## config.mk

```make
export PLATFORM = ihp-sg13g2
export DESIGN_NAME = call_stack
export DESIGN_NICKNAME = d
export VERILOG_FILES = /design/src/rtl/call_stack_pkg.sv /design/src/rtl/stack_ram.sv /design/src/rtl/call_stack.sv
export SDC_FILE = /design/constraint.sdc
export NUM_CORES = 1
export LEC_CHECK = 0
export BUFFER_PORTS_ARGS = -buffer_cell sg13g2_buf_4
export CAP_MARGIN = 40
export CORE_ASPECT_RATIO = 1.2
export CORE_UTILIZATION = 45
export DETAILED_ROUTE_END_ITERATION = 16
export SYNTH_ARGS = -nofsm -noshare
export SYNTH_HDL_FRONTEND = slang
export SYNTH_SLANG_ARGS = --single-unit
export TNS_END_PERCENT = 20
```

## constraint.sdc

```tcl
create_clock -name clk -period 1.5 [get_ports clk]
set_input_delay 0.075 -clock clk [delete_from_list [all_inputs] [get_ports clk]]
set_output_delay 0.075 -clock clk [all_outputs]
set_load 0.03 [all_outputs]
```

## src/rtl/call_stack_pkg.sv

```systemverilog
// Shared definitions for the call_stack search-frame stack.
// Holds the FSM state type, the position codes, the frame layout and
// the default geometry used by call_stack and stack_ram.
package call_stack_pkg;

    localparam int DEPTH_DEF   = 16;
    localparam int FRAME_W_DEF = 37;
    localparam int POS_W       = 5;

    // Position codes carried in the top 5 bits of every frame.
    localparam logic [POS_W-1:0] NONE        = 5'd0;
    localparam logic [POS_W-1:0] STOP_1      = 5'd1;
    localparam logic [POS_W-1:0] STOP_2      = 5'd2;
    localparam logic [POS_W-1:0] A_MATCH     = 5'd3;
    localparam logic [POS_W-1:0] A_MISMATCH  = 5'd4;
    localparam logic [POS_W-1:0] A_INSERTION = 5'd5;
    localparam logic [POS_W-1:0] A_DELETION  = 5'd6;
    localparam logic [POS_W-1:0] T_SNP       = 5'd7;

    typedef enum logic [1:0] {
        ST_IDLE  = 2'd0,
        ST_RUN   = 2'd1,
        ST_DONE  = 2'd2,
        ST_ERROR = 2'd3
    } state_e;

    // position[36:32], i[31:24], z[23:16], k[15:8], l[7:0]
    typedef struct packed {
        logic [POS_W-1:0] pos;
        logic [7:0]       i;
        logic [7:0]       z;
        logic [7:0]       k;
        logic [7:0]       l;
    } frame_t;

endpackage

```

## src/rtl/stack_ram.sv

```systemverilog
// Frame storage for call_stack: DEPTH x FRAME_W, synchronous write,
// asynchronous read. Two write ports: one rewrites only the position
// field of a slot (top update), the other writes a whole frame (push).
// Ports:
//   clk                         write clock
//   upd_we, upd_addr, upd_pos   position rewrite port
//   push_we, push_addr, push_data  full-frame write port
//   rd_addr, rd_data            asynchronous read port
module stack_ram
    import call_stack_pkg::*;
#(
    parameter int DEPTH   = DEPTH_DEF,
    parameter int FRAME_W = FRAME_W_DEF,
    parameter int AW      = (DEPTH > 1) ? $clog2(DEPTH) : 1
) (
    input  logic               clk,
    input  logic               upd_we,
    input  logic [AW-1:0]      upd_addr,
    input  logic [POS_W-1:0]   upd_pos,
    input  logic               push_we,
    input  logic [AW-1:0]      push_addr,
    input  logic [FRAME_W-1:0] push_data,
    input  logic [AW-1:0]      rd_addr,
    output logic [FRAME_W-1:0] rd_data
);

    logic [FRAME_W-1:0] mem [DEPTH];

    // The two ports never target the same slot in one cycle: the update
    // port addresses the current top, the push port the slot above it.
    always_ff @(posedge clk) begin
        if (upd_we) begin
            mem[upd_addr][FRAME_W-1 -: POS_W] <= upd_pos;
        end
        if (push_we) begin
            mem[push_addr] <= push_data;
        end
    end

    assign rd_data = mem[rd_addr];

endmodule

```

## src/rtl/call_stack.sv

```systemverilog
// Search-frame call stack. Holds the frames of a depth-first search,
// presents the top frame to an executor and applies its verdict
// (pop, pop-with-hit, position rewrite, position rewrite plus push).
//
// state  | meaning
// IDLE   | no search loaded, waiting for start
// RUN    | top frame presented, executor verdicts accepted
// DONE   | last frame popped, done held until start
// ERROR  | push attempted while full, overflow held until start
//
// Ports:
//   clk, rst_n                         clock, async active-low reset
//   start, i/z/k/l_start               load root frame
//   ex_valid, en_new_position, new_position, new_call,
//   i/z/k/l_new, over_1, over_2, finish   executor verdict
//   frame_valid, position_out, i/z/k/l_out  top frame
//   hit_valid, hit_k, hit_l            hit report (one-cycle pulse)
//   depth, done, overflow              status
module call_stack
    import call_stack_pkg::*;
#(
    parameter int DEPTH   = DEPTH_DEF,
    parameter int FRAME_W = FRAME_W_DEF
) (
    input  logic       clk,
    input  logic       rst_n,
    input  logic       start,
    input  logic [7:0] i_start,
    input  logic [7:0] z_start,
    input  logic [7:0] k_start,
    input  logic [7:0] l_start,
    input  logic       ex_valid,
    input  logic       en_new_position,
    input  logic [4:0] new_position,
    input  logic       new_call,
    input  logic [7:0] i_new,
    input  logic [7:0] z_new,
    input  logic [7:0] k_new,
    input  logic [7:0] l_new,
    input  logic       over_1,
    input  logic       over_2,
    input  logic       finish,
    output logic       frame_valid,
    output logic [4:0] position_out,
    output logic [7:0] i_out,
    output logic [7:0] z_out,
    output logic [7:0] k_out,
    output logic [7:0] l_out,
    output logic       hit_valid,
    output logic [7:0] hit_k,
    output logic [7:0] hit_l,
    output logic [4:0] depth,
    output logic       done,
    output logic       overflow
);

    localparam int         AW   = (DEPTH > 1) ? $clog2(DEPTH) : 1;
    localparam logic [4:0] FULL = 5'(DEPTH);

    state_e             state;
    logic [4:0]         depth_r;
    logic [FRAME_W-1:0] rd_data;
    logic [FRAME_W-1:0] push_data;
    frame_t             top_f;
    frame_t             load_f;
    frame_t             child_f;
    logic               accept;
    logic               ev_pop;
    logic               ev_upd;
    logic               ev_push;
    logic               full;
    logic               load;

    // frame_valid is high exactly in RUN, so it doubles as the accept gate.
    assign accept  = frame_valid & ex_valid;
    assign ev_pop  = accept & (finish | over_2 | over_1);
    assign ev_upd  = accept & ~ev_pop & en_new_position;
    assign full    = (depth_r == FULL);
    assign ev_push = ev_upd & new_call & ~full;
    assign load    = start & (state != ST_RUN);

    assign load_f  = '{pos: NONE, i: i_start, z: z_start, k: k_start, l: l_start};
    assign child_f = '{pos: NONE, i: i_new, z: z_new, k: k_new, l: l_new};
    assign push_data = load ? load_f : child_f;

    stack_ram #(
        .DEPTH   (DEPTH),
        .FRAME_W (FRAME_W),
        .AW      (AW)
    ) u_ram (
        .clk       (clk),
        .upd_we    (ev_upd),
        .upd_addr  (AW'(depth_r - 5'd1)),
        .upd_pos   (new_position),
        .push_we   (load | ev_push),
        .push_addr (load ? '0 : AW'(depth_r)),
        .push_data (push_data),
        .rd_addr   (AW'(depth_r - 5'd1)),
        .rd_data   (rd_data)
    );

    // Storage is never reset, so mask the read while the stack is empty.
    assign top_f = (depth_r != 5'd0) ? frame_t'(rd_data) : '0;

    assign position_out = top_f.pos;
    assign i_out        = top_f.i;
    assign z_out        = top_f.z;
    assign k_out        = top_f.k;
    assign l_out        = top_f.l;
    assign depth        = depth_r;

    always_ff @(posedge clk or negedge rst_n) begin
        if (!rst_n) begin
            state       <= ST_IDLE;
            depth_r     <= 5'd0;
            frame_valid <= 1'b0;
            hit_valid   <= 1'b0;
            hit_k       <= 8'd0;
            hit_l       <= 8'd0;
            done        <= 1'b0;
            overflow    <= 1'b0;
        end else begin
            hit_valid <= 1'b0;
            case (state)
                ST_IDLE, ST_DONE, ST_ERROR: begin
                    if (start) begin
                        state       <= ST_RUN;
                        depth_r     <= 5'd1;
                        frame_valid <= 1'b1;
                        done        <= 1'b0;
                        overflow    <= 1'b0;
                    end
                end
                ST_RUN: begin
                    if (ev_pop) begin
                        depth_r <= depth_r - 5'd1;
                        // finish outranks over_2: a finishing frame reports no hit.
                        if (over_2 && !finish) begin
                            hit_valid <= 1'b1;
                            hit_k     <= top_f.k;
                            hit_l     <= top_f.l;
                        end
                        if (depth_r == 5'd1) begin
                            state       <= ST_DONE;
                            done        <= 1'b1;
                            frame_valid <= 1'b0;
                        end
                    end else if (ev_upd && new_call) begin
                        if (full) begin
                            state       <= ST_ERROR;
                            overflow    <= 1'b1;
                            frame_valid <= 1'b0;
                        end else begin
                            depth_r <= depth_r + 5'd1;
                        end
                    end
                end
                default: state <= ST_IDLE;
            endcase
        end
    end

endmodule

```

; Word level (Yosys, flattened, before mapping)
; Memories as Yosys holds them, arrays and structs flattened.
; Cells that the tools add are included.
[word_totals]
ff_bits = 27
out_inout_bits = 62
rom_bits = 0
ram_bits = 592
n_memories = 1
latch_bits = 0
[op_classes]
multipliers = 0
add_sub_neg = 2
div = 0
n_reduce_logical = 11
mux = 35
magnitude_cmp = 0
n_bitwise = 12
shift = 0
eq_ne = 16
[mem_list]
columns = memory, depth, width, read_ports, rd_ports_with_merged_regs, write_ports, line
row1 = u_ram.mem, 16, 37, 1, 0, 2, stack_ram.sv:27  ; logic [FRAME_W-1:0] mem [DEPTH];
[op_table]
columns = op, n
row1 = $mux W37, 1
row2 = $mux W32, 1
row3 = $mux W5, 4
row4 = $mux W1, 18
row5 = $ne A2 B2 Y1 const B, 6
row6 = $ne A3 B3 Y1 const B, 4
row7 = $mux W2, 5
row8 = $pmux W5 S2, 1
row9 = $reduce_and A3 Y1, 3
row10 = $reduce_and A4 Y1, 2
row11 = $and A1 B1 Y1, 7
row12 = $pmux W1 S2, 3
row13 = $add A5 B1 Y5 const B, 1
row14 = $eq A5 B1 Y1 const B, 1
row15 = $eq A5 B5 Y1 const B, 1
row16 = $reduce_bool A5 Y1, 1
row17 = $sub A5 B1 Y5 const B, 1
row18 = $eq A2 B2 Y1 const B, 2
row19 = $mux W4, 1
row20 = $pmux W2 S2, 1
row21 = $or A1 B1 Y1, 3
row22 = $reduce_or A3 Y1, 1
row23 = $eq A2 B1 Y1 const B, 1
row24 = $logic_and A1 B1 Y1, 2
row25 = other kinds (4), 5

; Depth between registers and ports, before layout
; Gate-level depths: netlist of the first run.
[depth]
ltp_word = 11
ltp_mapped = 11

; By module
; A second synthesis of the first run with hierarchy kept.
[hier_totals]
hier_cells = 1991
hier_area_um2 = 54639.6
[modules_own_cells]
columns = module, area_each_um2, instances, cells_per_inst, seq_area_each_um2
row1 = stack_ram, 51188.7, 1, 1786, 29001.4
row2 = call_stack, 3451.0, 1, 205, 1322.7

; Least setup slack after synthesis of the first run
; OpenSTA, ideal clock, no wires.
[synth_timing]
path_type = flip-flop to output port
start = register depth_r[0], in the netlist depth[0]
end = output z_out[0]
stages_incl_launch_ff = 9
required_time_ps = 1425
t_arrival_ps = 1404
slack_ps = 21
path_buffers = 5
path_cell_list = dfrbpq_1 -> buf_8 -> buf_8 -> buf_8 -> buf_4 -> buf_2 -> mux4_1 -> a22oi_1 -> a21oi_1
[synth_via]
elab_chain_len = 3
word_cells_on_any_way = 4
[synth_rtl]
columns = element, line
row1 = from (decl), call_stack.sv:61  ; logic [4:0] depth_r;
row2 = from (signal assigned), call_stack.sv:136  ; depth_r <= depth_r - 5'd1;
row3 = from (signal assigned), call_stack.sv:154  ; depth_r <= depth_r + 5'd1;
row4 = $sub A5 B1 Y5, n/a
row5 = $mem_v2 Z16 W37, n/a
row6 = $mux W37 *, call_stack.sv:103  ; assign top_f = (depth_r != 5'd0) ? frame_t'(rd_data) : '0;
row7 = to (decl), call_stack.sv:46  ; output logic [7:0] z_out,
; Mark *: on every way between the ends. The rest lies on a longest branch, timed or not.

; Final worst setup path of the first run
[layout_timing]
start = register depth_r[1], in the netlist depth[1]
end = register hit_k[5]
[layout_via]
elab_chain_len = 3
word_cells_on_any_way = 4
[layout_rtl]
columns = element, line
row1 = $sub A5 B1 Y5, n/a
row2 = $mem_v2 Z16 W37, n/a
row3 = $mux W37 *, call_stack.sv:103
row4 = to (signal assigned), call_stack.sv:140  ; hit_k <= top_f.k;
row5 = to (decl), call_stack.sv:50  ; output logic [7:0] hit_k,
; Marks and branches as above.
; A chain may end at the register's enable or synchronous reset.

==> impl_metrics.toml, run 1 <==
[synth]
syn_avg_cell_area_um2 = 19.8
netlist_area_um2 = 54500
ys_ff_latch = 619
syn_inst = 2749
yosys_warnings = 1
synth_flop_cell = "dfrbpq_1"
seq_area_frac_synth_pct = 55.6
synth_cell_types = 34

[critical_path]
r2r_slack_ns = -0.27
start_kind = "flop"
r2r_cells = 16
crit-reg2reg-capture = "hit_k[5]"
path_max_fanout = 8
critPathRequiredTime_ns = 1.71
end_kind = "flop"
crit_type = "reg -> reg"
cp.arrival_ns = 1.98
regToRegStartpoint = "depth[1]"

[floorplanning]
nWellTaps = 0
dieArea_um2 = 147000
start_util_pct = 45.4
die_h_um = 416
core_area_um2 = 120000
rows = 100
die_w_um = 353
io_pins = 140

[placement]
port_buffers = 139
gp_congestion = 0.489
place_area_um2 = 63400
place_ws_ns = -0.153
dp.cells = 3708
dp_hpwl_um = 84400

[layout]
nNetsFinal = 3994
layout-drive-gt1-share_pct = 18.5
final_cells = 3917
layout.cells.most_common_list = "dfrbpq_1 (615), tiehi (592), o21ai_1 (428)"
area_delta_synth_final_pct = 30.3
final_util_pct = 59.2
num-fill-cells = 5955
antennaDiodeCount = 0
final_common_cell = "dfrbpq_1"
final_area_um2 = 71000

[power_and_ir_drop]
p_comb_share_pct = 32.2
power_frac_clock_pct = 24.4
vdd_drop_max_v = 0.0249
switchingPower_mw = 14.1
power.leakage_nw = 3640
p_total_mw = 59.0
power.share.sequential_pct = 43.4
p_int_mw = 44.9
swShare_pct = 23.9
power.density_nw_per_um2 = 831

[timing]
skew_ns = 0.00951
final.min_clock_period_ns = 1.77
finalHoldViolCount = 0
max_freq_ghz = 0.564
setup_ws_ns = -0.272
fanout_violations = 1
slew_violations = 0
post-route-period-util_pct = 118
worstMarginPinSlew_ns = 0.354
relSlewSlack_pct = 85.9
rsz0062_at_grt = "true"
setup_viol = 42

[hold_path]
min_path_cells = 3
holdPathEnd = "u_ram.mem[9][1]"
min_from = "l_start[1]"
hp-class = "in -> reg"

[grt]
grt_usage_pct = 9.73
gr-total-overflow = 0
grt_pass1_vias = 23100
grt_util_metal2_pct = 24.3
antenna_found_initial = 0
grt_max_degree = 17
grt_most_used_layer = "Metal2"
grt_use_metal4_pct = 0.0801
grt_pass1_wl_um = 167000
use_metal3_pct = 15.3

[routing]
dr_wl_metal4_um = 2900
totalWireLength_um = 111000
metal3WireLength_um = 47200
routedWlPerCell_um = 28.3
vias_per_cell = 5.81
drc = 0
wirelength_metal2_um = 60900
drt_iter0_markers = 1097
ant_nets = 0
vias = 22700
drt-pass1-iter-count = 5

[clocking]
path_clk_slew_ns = 0.03
clock_latency_ns = 0.34
cts_buffers = 95
cts_root_buffer = "buf_16"
htree_num_levels = 4
cts_tree = "done"
clockBufferDepth = 3
cts.sinks = 619

[run_status]
status = "complete, but fails checks"
failed_checks = "fanout limit, setup timing"

[job]
maxCapViolations = 0
-- cell families (layout without fill, tap and decap cells) --
logic type,Yosys count,in the layout,synth area share [%]
XOR/XNOR,2,2,0.0533
buffers and inverters,322,899,7.76
multiplexers,201,201,10.9
other,1,592,0.0133
flip-flops,619,619,55.6
AND/OR/NAND/NOR,848,848,12.5
AO/OA/AOI/OAI,756,756,13.1
-- worst max path at each step --
stage,end,slack [ns],startpoint,cells past startpoint
2_1_floorplan,z_out[0],0.02,depth[0],8
3_3_place_gp,k_out[1],-0.13,depth[1],9
3_5_place_dp,u_ram.mem[8][4],-0.15,state[1],8
4_1_cts,k_out[1],-0.36,depth[0],9
5_1_grt,k_out[1],-0.43,depth[1],10
6_report,hit_k[5],-0.27,depth[1],16
-- cells in the mapped netlist (8+ instances only) --
cell type | number | area, µm²
dfrbpq_1 | 619 | 30300
o21ai_1 | 428 | 3880
nand2_1 | 394 | 2860
a21oi_1 | 244 | 2210
nor2_1 | 204 | 1480
buf_2 | 127 | 1150
buf_4 | 120 | 1740
mux4_1 | 116 | 4420
and2_1 | 109 | 989
mux2_1 | 85 | 1540
nand2b_1 | 59 | 535
buf_8 | 49 | 1160
a22oi_1 | 47 | 510
a221oi_1 | 31 | 450
buf_1 | 20 | 145
nor2b_1 | 17 | 154
nand3_1 | 13 | 118
nand4_1 | 13 | 142
nor2_2 | 8 | 87.1
nor3_2 | 8 | 131
-- stage by stage --
stage | setup TNS [ns] | hold WS (ns)
finish | -6.96 | 0.0618
global placement | -2.92 | 0.264
CTS | -11.94 | 0.00309
detailed placement | -4.50 | 0.270
floorplan | 0 | 0.172
global route | -17.12 | 0.0145
-- metal layers --
metal   share of wire (%)  vias up
Metal1                  -    11900
Metal4                2.6        6
Metal5              0.034        -
Metal2                 55    10400
Metal3                 43      431
-- area by class of cell --
class                           instances  area [µm²]  area share [%]
Clock buffer                           98        4450            6.26
Timing Repair Buffer                  795       11800            16.6
Tie cell                              592        4300            6.05
Sequential cell                       619       30300            42.7
Inverter                                6        36.3          0.0511
Multi-Input combinational cell       1807       20100            28.3
-- worst max-delay path: stages (launching register included) --
cell and delay, ns:
dfrbpq_2 0.22, buf_1 0.08, or4_1 0.21, o21ai_1 0.09, buf_8 0.16, buf_8 0.09
and2_2 0.10, a221oi_1 0.04, buf_2 0.11, buf_1 0.07, buf_1 0.06, buf_1 0.06
buf_1 0.07, buf_1 0.06, buf_1 0.06, buf_1 0.06, o21ai_1 0.09
-- registers in the layout, indices dropped and copies added (netlist names) --
signal / count
hit_valid: 1
hit_k: 8
depth: 5
state: 2
done: 1
hit_l: 8
frame_valid: 1
u_ram.mem: 592
overflow: 1
-- power groups by stage --
stage          combinational, mW  clock (mW)  sequential [mW]
5_1_grt                     20.2        15.1             25.8
4_1_cts                     17.7        14.5             25.6
6_report                    19.0        14.4             25.6
3_5_place_dp                15.9           0             25.8
3_3_place_gp                15.8           0             25.8
2_1_floorplan               10.3           0             25.8
-- repair_timing --
action | CTS | global route
hold buffers | 8 | 0
endpoints found under the hold margin | 33 | 0
resized for setup | 142 | 163
pin swaps | 58 | 85
setup buffers | 54 | 66
setup endpoints to repair | 141 | 509
No activity file was read; power rests on OpenSTA's default activity.
==> inputs of run 2 (changes only) <==
--- a/config.mk
+++ b/config.mk
@@ -7,9 +7,12 @@
 export LEC_CHECK = 0
 export BUFFER_PORTS_ARGS = -buffer_cell sg13g2_buf_4
 export CAP_MARGIN = 40
+export CELL_PAD_IN_SITES_DETAIL_PLACEMENT = 0
+export CELL_PAD_IN_SITES_GLOBAL_PLACEMENT = 1
 export CORE_ASPECT_RATIO = 1.2
 export CORE_UTILIZATION = 45
 export DETAILED_ROUTE_END_ITERATION = 16
+export PLACE_DENSITY_LB_ADDON = 0.1
 export SYNTH_ARGS = -nofsm -noshare
 export SYNTH_HDL_FRONTEND = slang
 export SYNTH_SLANG_ARGS = --single-unit
==> run 2 against run 1 <==
Effect of this change: the flow still finishes with violations (fanout limit, setup timing); flip-flop and latch count did not move; total power fell by 0.98%; die area did not move; register-to-register slack improved by 0.23 ns; critical path type is now reg -> out; largest power group unchanged.
==> impl_metrics.toml, run 2 (same netlist as run 1, synthesis figures left out) <==
[run_status]
status = "complete, but fails checks"
failed_checks = "fanout limit, setup timing"

[layout]
regArea_um2 = 30300
largest_register_ffs = 592
top_register = "u_ram.mem"
antennaDiodeCount = 0
num-fill-cells = 6056
nNetsFinal = 3958
reg.largest.list = "u_ram.mem: 592 flops, hit_k: 8 flops, hit_l: 8 flops"
final_common_cell = "dfrbpq_1"
final_util_pct = 58.7
layout.cells.most_common_list = "dfrbpq_1 (615), tiehi (592), o21ai_1 (428)"
final_area_um2 = 70400
area_delta_synth_final_pct = 29.3
layout-drive-gt1-share_pct = 18.8
multiInputGateArea_um2 = 20200

[power_and_ir_drop]
power.density_nw_per_um2 = 830
power.leakage_nw = 3650
vdd_drop_max_v = 0.0126

[clocking]
path_clk_slew_ns = 0.03
cts_tree = "done"
cts_root_buffer = "buf_16"
htree_num_levels = 4
cts.sinks = 619
clockBufferDepth = 3
cts_buffers = 95
clock_latency_ns = 0.34

[routing]
totalWireLength_um = 115000
drc = 0
routedWlPerCell_um = 29.6
drt_iter0_markers = 996
vias_per_cell = 5.84
ant_nets = 0
vias = 22700
drt-pass1-iter-count = 4

[timing]
setup-tns-final_ns = -6.88
skew_ns = 0.00809
fanout_violations = 1
rsz0062_at_grt = "true"
slew_violations = 0
relSlewSlack_pct = 85.8
post-route-period-util_pct = 118
setup_viol = 57
setup_ws_ns = -0.265
final.min_clock_period_ns = 1.76
holdWs_ns = 0.0523
finalHoldViolCount = 0
worstMarginPinSlew_ns = 0.355
max_freq_ghz = 0.567

[hold_path]
holdPathEnd = "u_ram.mem[3][0]"
min_path_cells = 3
min_from = "l_start[0]"
hp-class = "in -> reg"

[critical_path]
r2r_cells = 11
end_kind = "output pin"
crit_type = "reg -> out"
start_kind = "flop"
path_max_fanout = 6
critPathRequiredTime_ns = 1.42
regToRegStartpoint = "frame_valid"
crit-reg2reg-capture = "u_ram.mem[2][5]"
cp.arrival_ns = 1.69
r2r_slack_ns = -0.04

[floorplanning]
core_area_um2 = 120000
dieArea_um2 = 147000
die_w_um = 353
start_util_pct = 45.4
rows = 100
io_pins = 140
die_h_um = 416
nWellTaps = 0

[grt]
grt_most_used_layer = "Metal2"
gr-total-overflow = 0
grt_usage_pct = 10.1
grt_pass1_wl_um = 172000
grt_pass1_vias = 23400
grt_util_metal2_pct = 25.4
grt_use_metal4_pct = 0.0172
grt_max_degree = 17
use_metal3_pct = 15.8
antenna_found_initial = 0

[job]
maxCapViolations = 0

[placement]
gp_congestion = 0.497
port_buffers = 139
place_area_um2 = 63300
dp_hpwl_um = 88700
place_ws_ns = -0.201
run 2: cell types whose count changed in the layout (fill, tap and decap cells not counted), sizes merged:
cell,change
buf,-36
run 2: metal layers:
layer	up-vias	wire (µm)
Metal5	-	0
Metal2	10500	64700
Metal1	11800	-
Metal3	318	48400
Metal4	0	1600
run 2: how the worst max path moves through the flow:
stage	to	startpoint	slack, ns
floorplan	z_out[0]	depth[0]	0.02
global placement	u_ram.mem[1][9]	depth[2]	-0.21
detailed placement	u_ram.mem[1][9]	depth[3]	-0.20
CTS	k_out[5]	depth[0]	-0.30
global route	k_out[5]	depth[0]	-0.39
finish	k_out[5]	depth[0]	-0.26
run 2: layout make-up:
class	count	share of cell area, %
Clock buffer	98	6.31
Tie cell	592	6.10
Multi-Input combinational cell	1807	28.6
Inverter	6	0.0489
Timing Repair Buffer	759	15.9
Sequential cell	619	43.1
run 2: power by group:
part | total [mW] | internal (mW) | switching (mW)
Combinational | 18.3 | 9.84 | 8.51
Sequential | 25.6 | 25.0 | 0.666
Clock | 14.4 | 9.49 | 4.96
Total | 58.4 | 44.3 | 14.1
run 2: metrics by stage:
stage                     power, mW  std cells
after floorplan                36.1       3340
after global placement         41.7       3711
after detailed placement       41.9       3711
after CTS                      57.6       3848
after global routing           60.6       3881
final                          58.4       3881
run 2: repair_timing:
item / 4_1_cts / 5_1_grt
endpoints found under the hold margin: 11 / 4
pin swaps: 38 / 70
setup buffers: 34 / 44
gates resized for setup: 156 / 161
hold buffers: 6 / 2
setup endpoints to repair: 156 / 515
run 2: worst max-delay path: stages, from the launching register on:
cell	delay, ns
dfrbpq_2	0.22
buf_8	0.10
buf_16	0.07
and2_2	0.18
buf_8	0.12
buf_8	0.07
a221oi_1	0.07
a221oi_1	0.24
buf_2	0.15
nor2_2	0.04
buf_8	0.08
==> inputs of run 3 (changes only) <==
--- a/config.mk
+++ b/config.mk
@@ -11,8 +11,10 @@
 export CELL_PAD_IN_SITES_GLOBAL_PLACEMENT = 1
 export CORE_ASPECT_RATIO = 1.2
 export CORE_UTILIZATION = 45
+export CTS_BUF_LIST = sg13g2_buf_4 sg13g2_buf_8
 export DETAILED_ROUTE_END_ITERATION = 16
 export PLACE_DENSITY_LB_ADDON = 0.1
+export SLEW_MARGIN = 10
 export SYNTH_ARGS = -nofsm -noshare
 export SYNTH_HDL_FRONTEND = slang
 export SYNTH_SLANG_ARGS = --single-unit
==> run 3 against run 2 <==
Effect of this change: the run still ends with fanout limit, setup timing unresolved; first-iteration DRC count is 5.4% higher; via count up 0.97%; sequential share of layout area up 0.74 points; clock-buffer cell count fell by 1; critical path depth stayed put; largest cell class unchanged; largest power group unchanged.
==> impl_metrics.toml, run 3 (same netlist as run 1, synthesis figures left out) <==
[run_status]
failed_checks = "fanout limit, setup timing"
status = "complete, but fails checks"

[clocking]
cts.sinks = 619
cts_tree = "done"
path_clk_slew_ns = 0.04
clock_latency_ns = 0.39
htree_num_levels = 4
cts_buffers = 95
clockBufferDepth = 3
cts_root_buffer = "buf_8"

[timing]
post-route-period-util_pct = 121
relSlewSlack_pct = 86.2
setup-tns-final_ns = -9.49
rsz0062_at_grt = "true"
setup_ws_ns = -0.321
setup_viol = 81
fanout_violations = 1
max_freq_ghz = 0.549
worstMarginPinSlew_ns = 0.346
slew_violations = 0
finalHoldViolCount = 0
holdWs_ns = 0.0431
skew_ns = 0.0167
final.min_clock_period_ns = 1.82

[layout]
reg.largest.list = "u_ram.mem: 592 flops, hit_k: 8 flops, hit_l: 8 flops"
layout-drive-gt1-share_pct = 17.5
layout.cells.most_common_list = "dfrbpq_1 (615), tiehi (592), o21ai_1 (428)"
final_common_cell = "dfrbpq_1"
antennaDiodeCount = 0
final_cells = 3929
nNetsFinal = 4006
area_delta_synth_final_pct = 27.1
top_register = "u_ram.mem"
largest_register_ffs = 592

[job]
maxCapViolations = 0

[floorplanning]
die_w_um = 353
nWellTaps = 0
io_pins = 140
start_util_pct = 45.4
die_h_um = 416
dieArea_um2 = 147000
rows = 100
core_area_um2 = 120000

[power_and_ir_drop]
power_frac_clock_pct = 16.8
switchingPower_mw = 13.4
p_total_mw = 53.1
p_comb_share_pct = 35.0
p_int_mw = 39.7
swShare_pct = 25.2
power.leakage_nw = 3680
vdd_drop_max_v = 0.0151
power.share.sequential_pct = 48.2
power.density_nw_per_um2 = 767

[critical_path]
path_delay_family = "buffers and inverters"
start_kind = "flop"
path_depth = 10
crit_buf_inv = 6
cp-startpoint = "depth[0]"
slowest_delay_ns = 0.24
regToRegStartpoint = "depth[0]"
critPathRequiredTime_ns = 1.42
end_kind = "output pin"
r2r_slack_ns = -0.04
slowest_stage = "a221oi_1"
cp-endpoint = "k_out[5]"
r2r_cells = 8
crit_chain = "buf_8 -> buf_16 -> and2_2 -> buf_8 -> buf_8 -> a221oi_1 -> a221oi_1 -> buf_2 -> nor2_2 -> buf_8"
cpMostUsedCell = "buf_8"
path_max_fanout = 6
crit-reg2reg-capture = "u_ram.mem[9][17]"
crit_type = "reg -> out"
cp.arrival_ns = 1.75

[placement]
dp_hpwl_um = 88700
port_buffers = 139
dp.cells = 3711
gp_congestion = 0.497

[grt]
grt_usage_pct = 10.1
grt_pass1_wl_um = 172000
antenna_found_initial = 0
grt_pass1_vias = 23400
gr-total-overflow = 0
grt_max_degree = 17

[routing]
drc = 0
routedWlPerCell_um = 29.4
totalWireLength_um = 115000
vias_per_cell = 5.83
vias = 22900
ant_nets = 0
drt-pass1-iter-count = 5
drt_iter0_markers = 1050

[hold_path]
hp-class = "in -> reg"
==> run 3: changes by cell type in the layout (fill, tap and decap cells not counted), moves of 2 or more <==
cell,before,now
a21oi_1,219,222
buf_1,204,253
nor2_1,193,196
nor2b_2,4,2
buf_16,124,46
nor2b_1,13,15
buf_4,202,192
nor2_2,19,16
buf_2,143,120
dlygate4sd3_1,8,33
buf_8,176,260
a21oi_2,25,22
==> run 3: final cells by class <==
cell class                 count  area (µm²)
tie                          592        4300
clock buffer                  97        2290
inverter                       6        34.5
clock inverter                 1        10.9
multi-input combinational   1807       20100
timing repair buffer         807       12200
sequential                   619       30300
fill                        6173       50700
==> run 3: routing by layer <==
metal	routed length, µm	GRT usage (%)	vias up
Metal1	-	-	11900
Metal3	48600	15.7	300
Metal2	64800	25.3	10700
Metal4	1890	0.00286	8
Metal5	33	0	-
==> run 3: timing repair <==
action	CTS	global route
hold endpoints to repair	57	5
pin swaps	48	91
setup endpoints to repair	212	544
hold buffers	30	3
gates resized for setup	166	124
setup buffers	34	65
==> run 3: worst min path at each step <==
stage          cells after the start                 to             from
2_1_floorplan                      0           depth[0]            rst_n
3_3_place_gp                       2    u_ram.mem[9][2]  u_ram.mem[9][2]
3_5_place_dp                       2    u_ram.mem[1][2]  u_ram.mem[1][2]
4_1_cts                            3    u_ram.mem[9][6]       l_start[6]
5_1_grt                            4   u_ram.mem[9][17]       z_start[1]
6_report                           4  u_ram.mem[14][19]       z_start[3]
==> run 3: power by group through the flow <==
stage / combinational, mW / clock (mW) / sequential [mW]
global placement: 15.9 / 0 / 25.8
finish: 18.6 / 8.95 / 25.6
global route: 19.9 / 9.67 / 25.7
detailed placement: 16.0 / 0 / 25.8
CTS: 17.3 / 9.07 / 25.6
floorplan: 10.3 / 0 / 25.8
==> run 3: tightest hold or removal path: stages <==
cell and delay, ns:
buf_4 0.06, a21oi_2 0.10, buf_8 0.10, a21oi_1 0.05
==> run 3: through the flow <==
stage | utilization, % | area [µm²] | worst slack, ns
after floorplan | - | 58800 | 0.0211
after global placement | 52.8 | 63300 | -0.213
after detailed placement | 52.8 | 63300 | -0.201
after CTS | 56.2 | 67400 | -0.362
after global routing | 57.7 | 69300 | -0.487
final | 57.7 | 69300 | -0.321
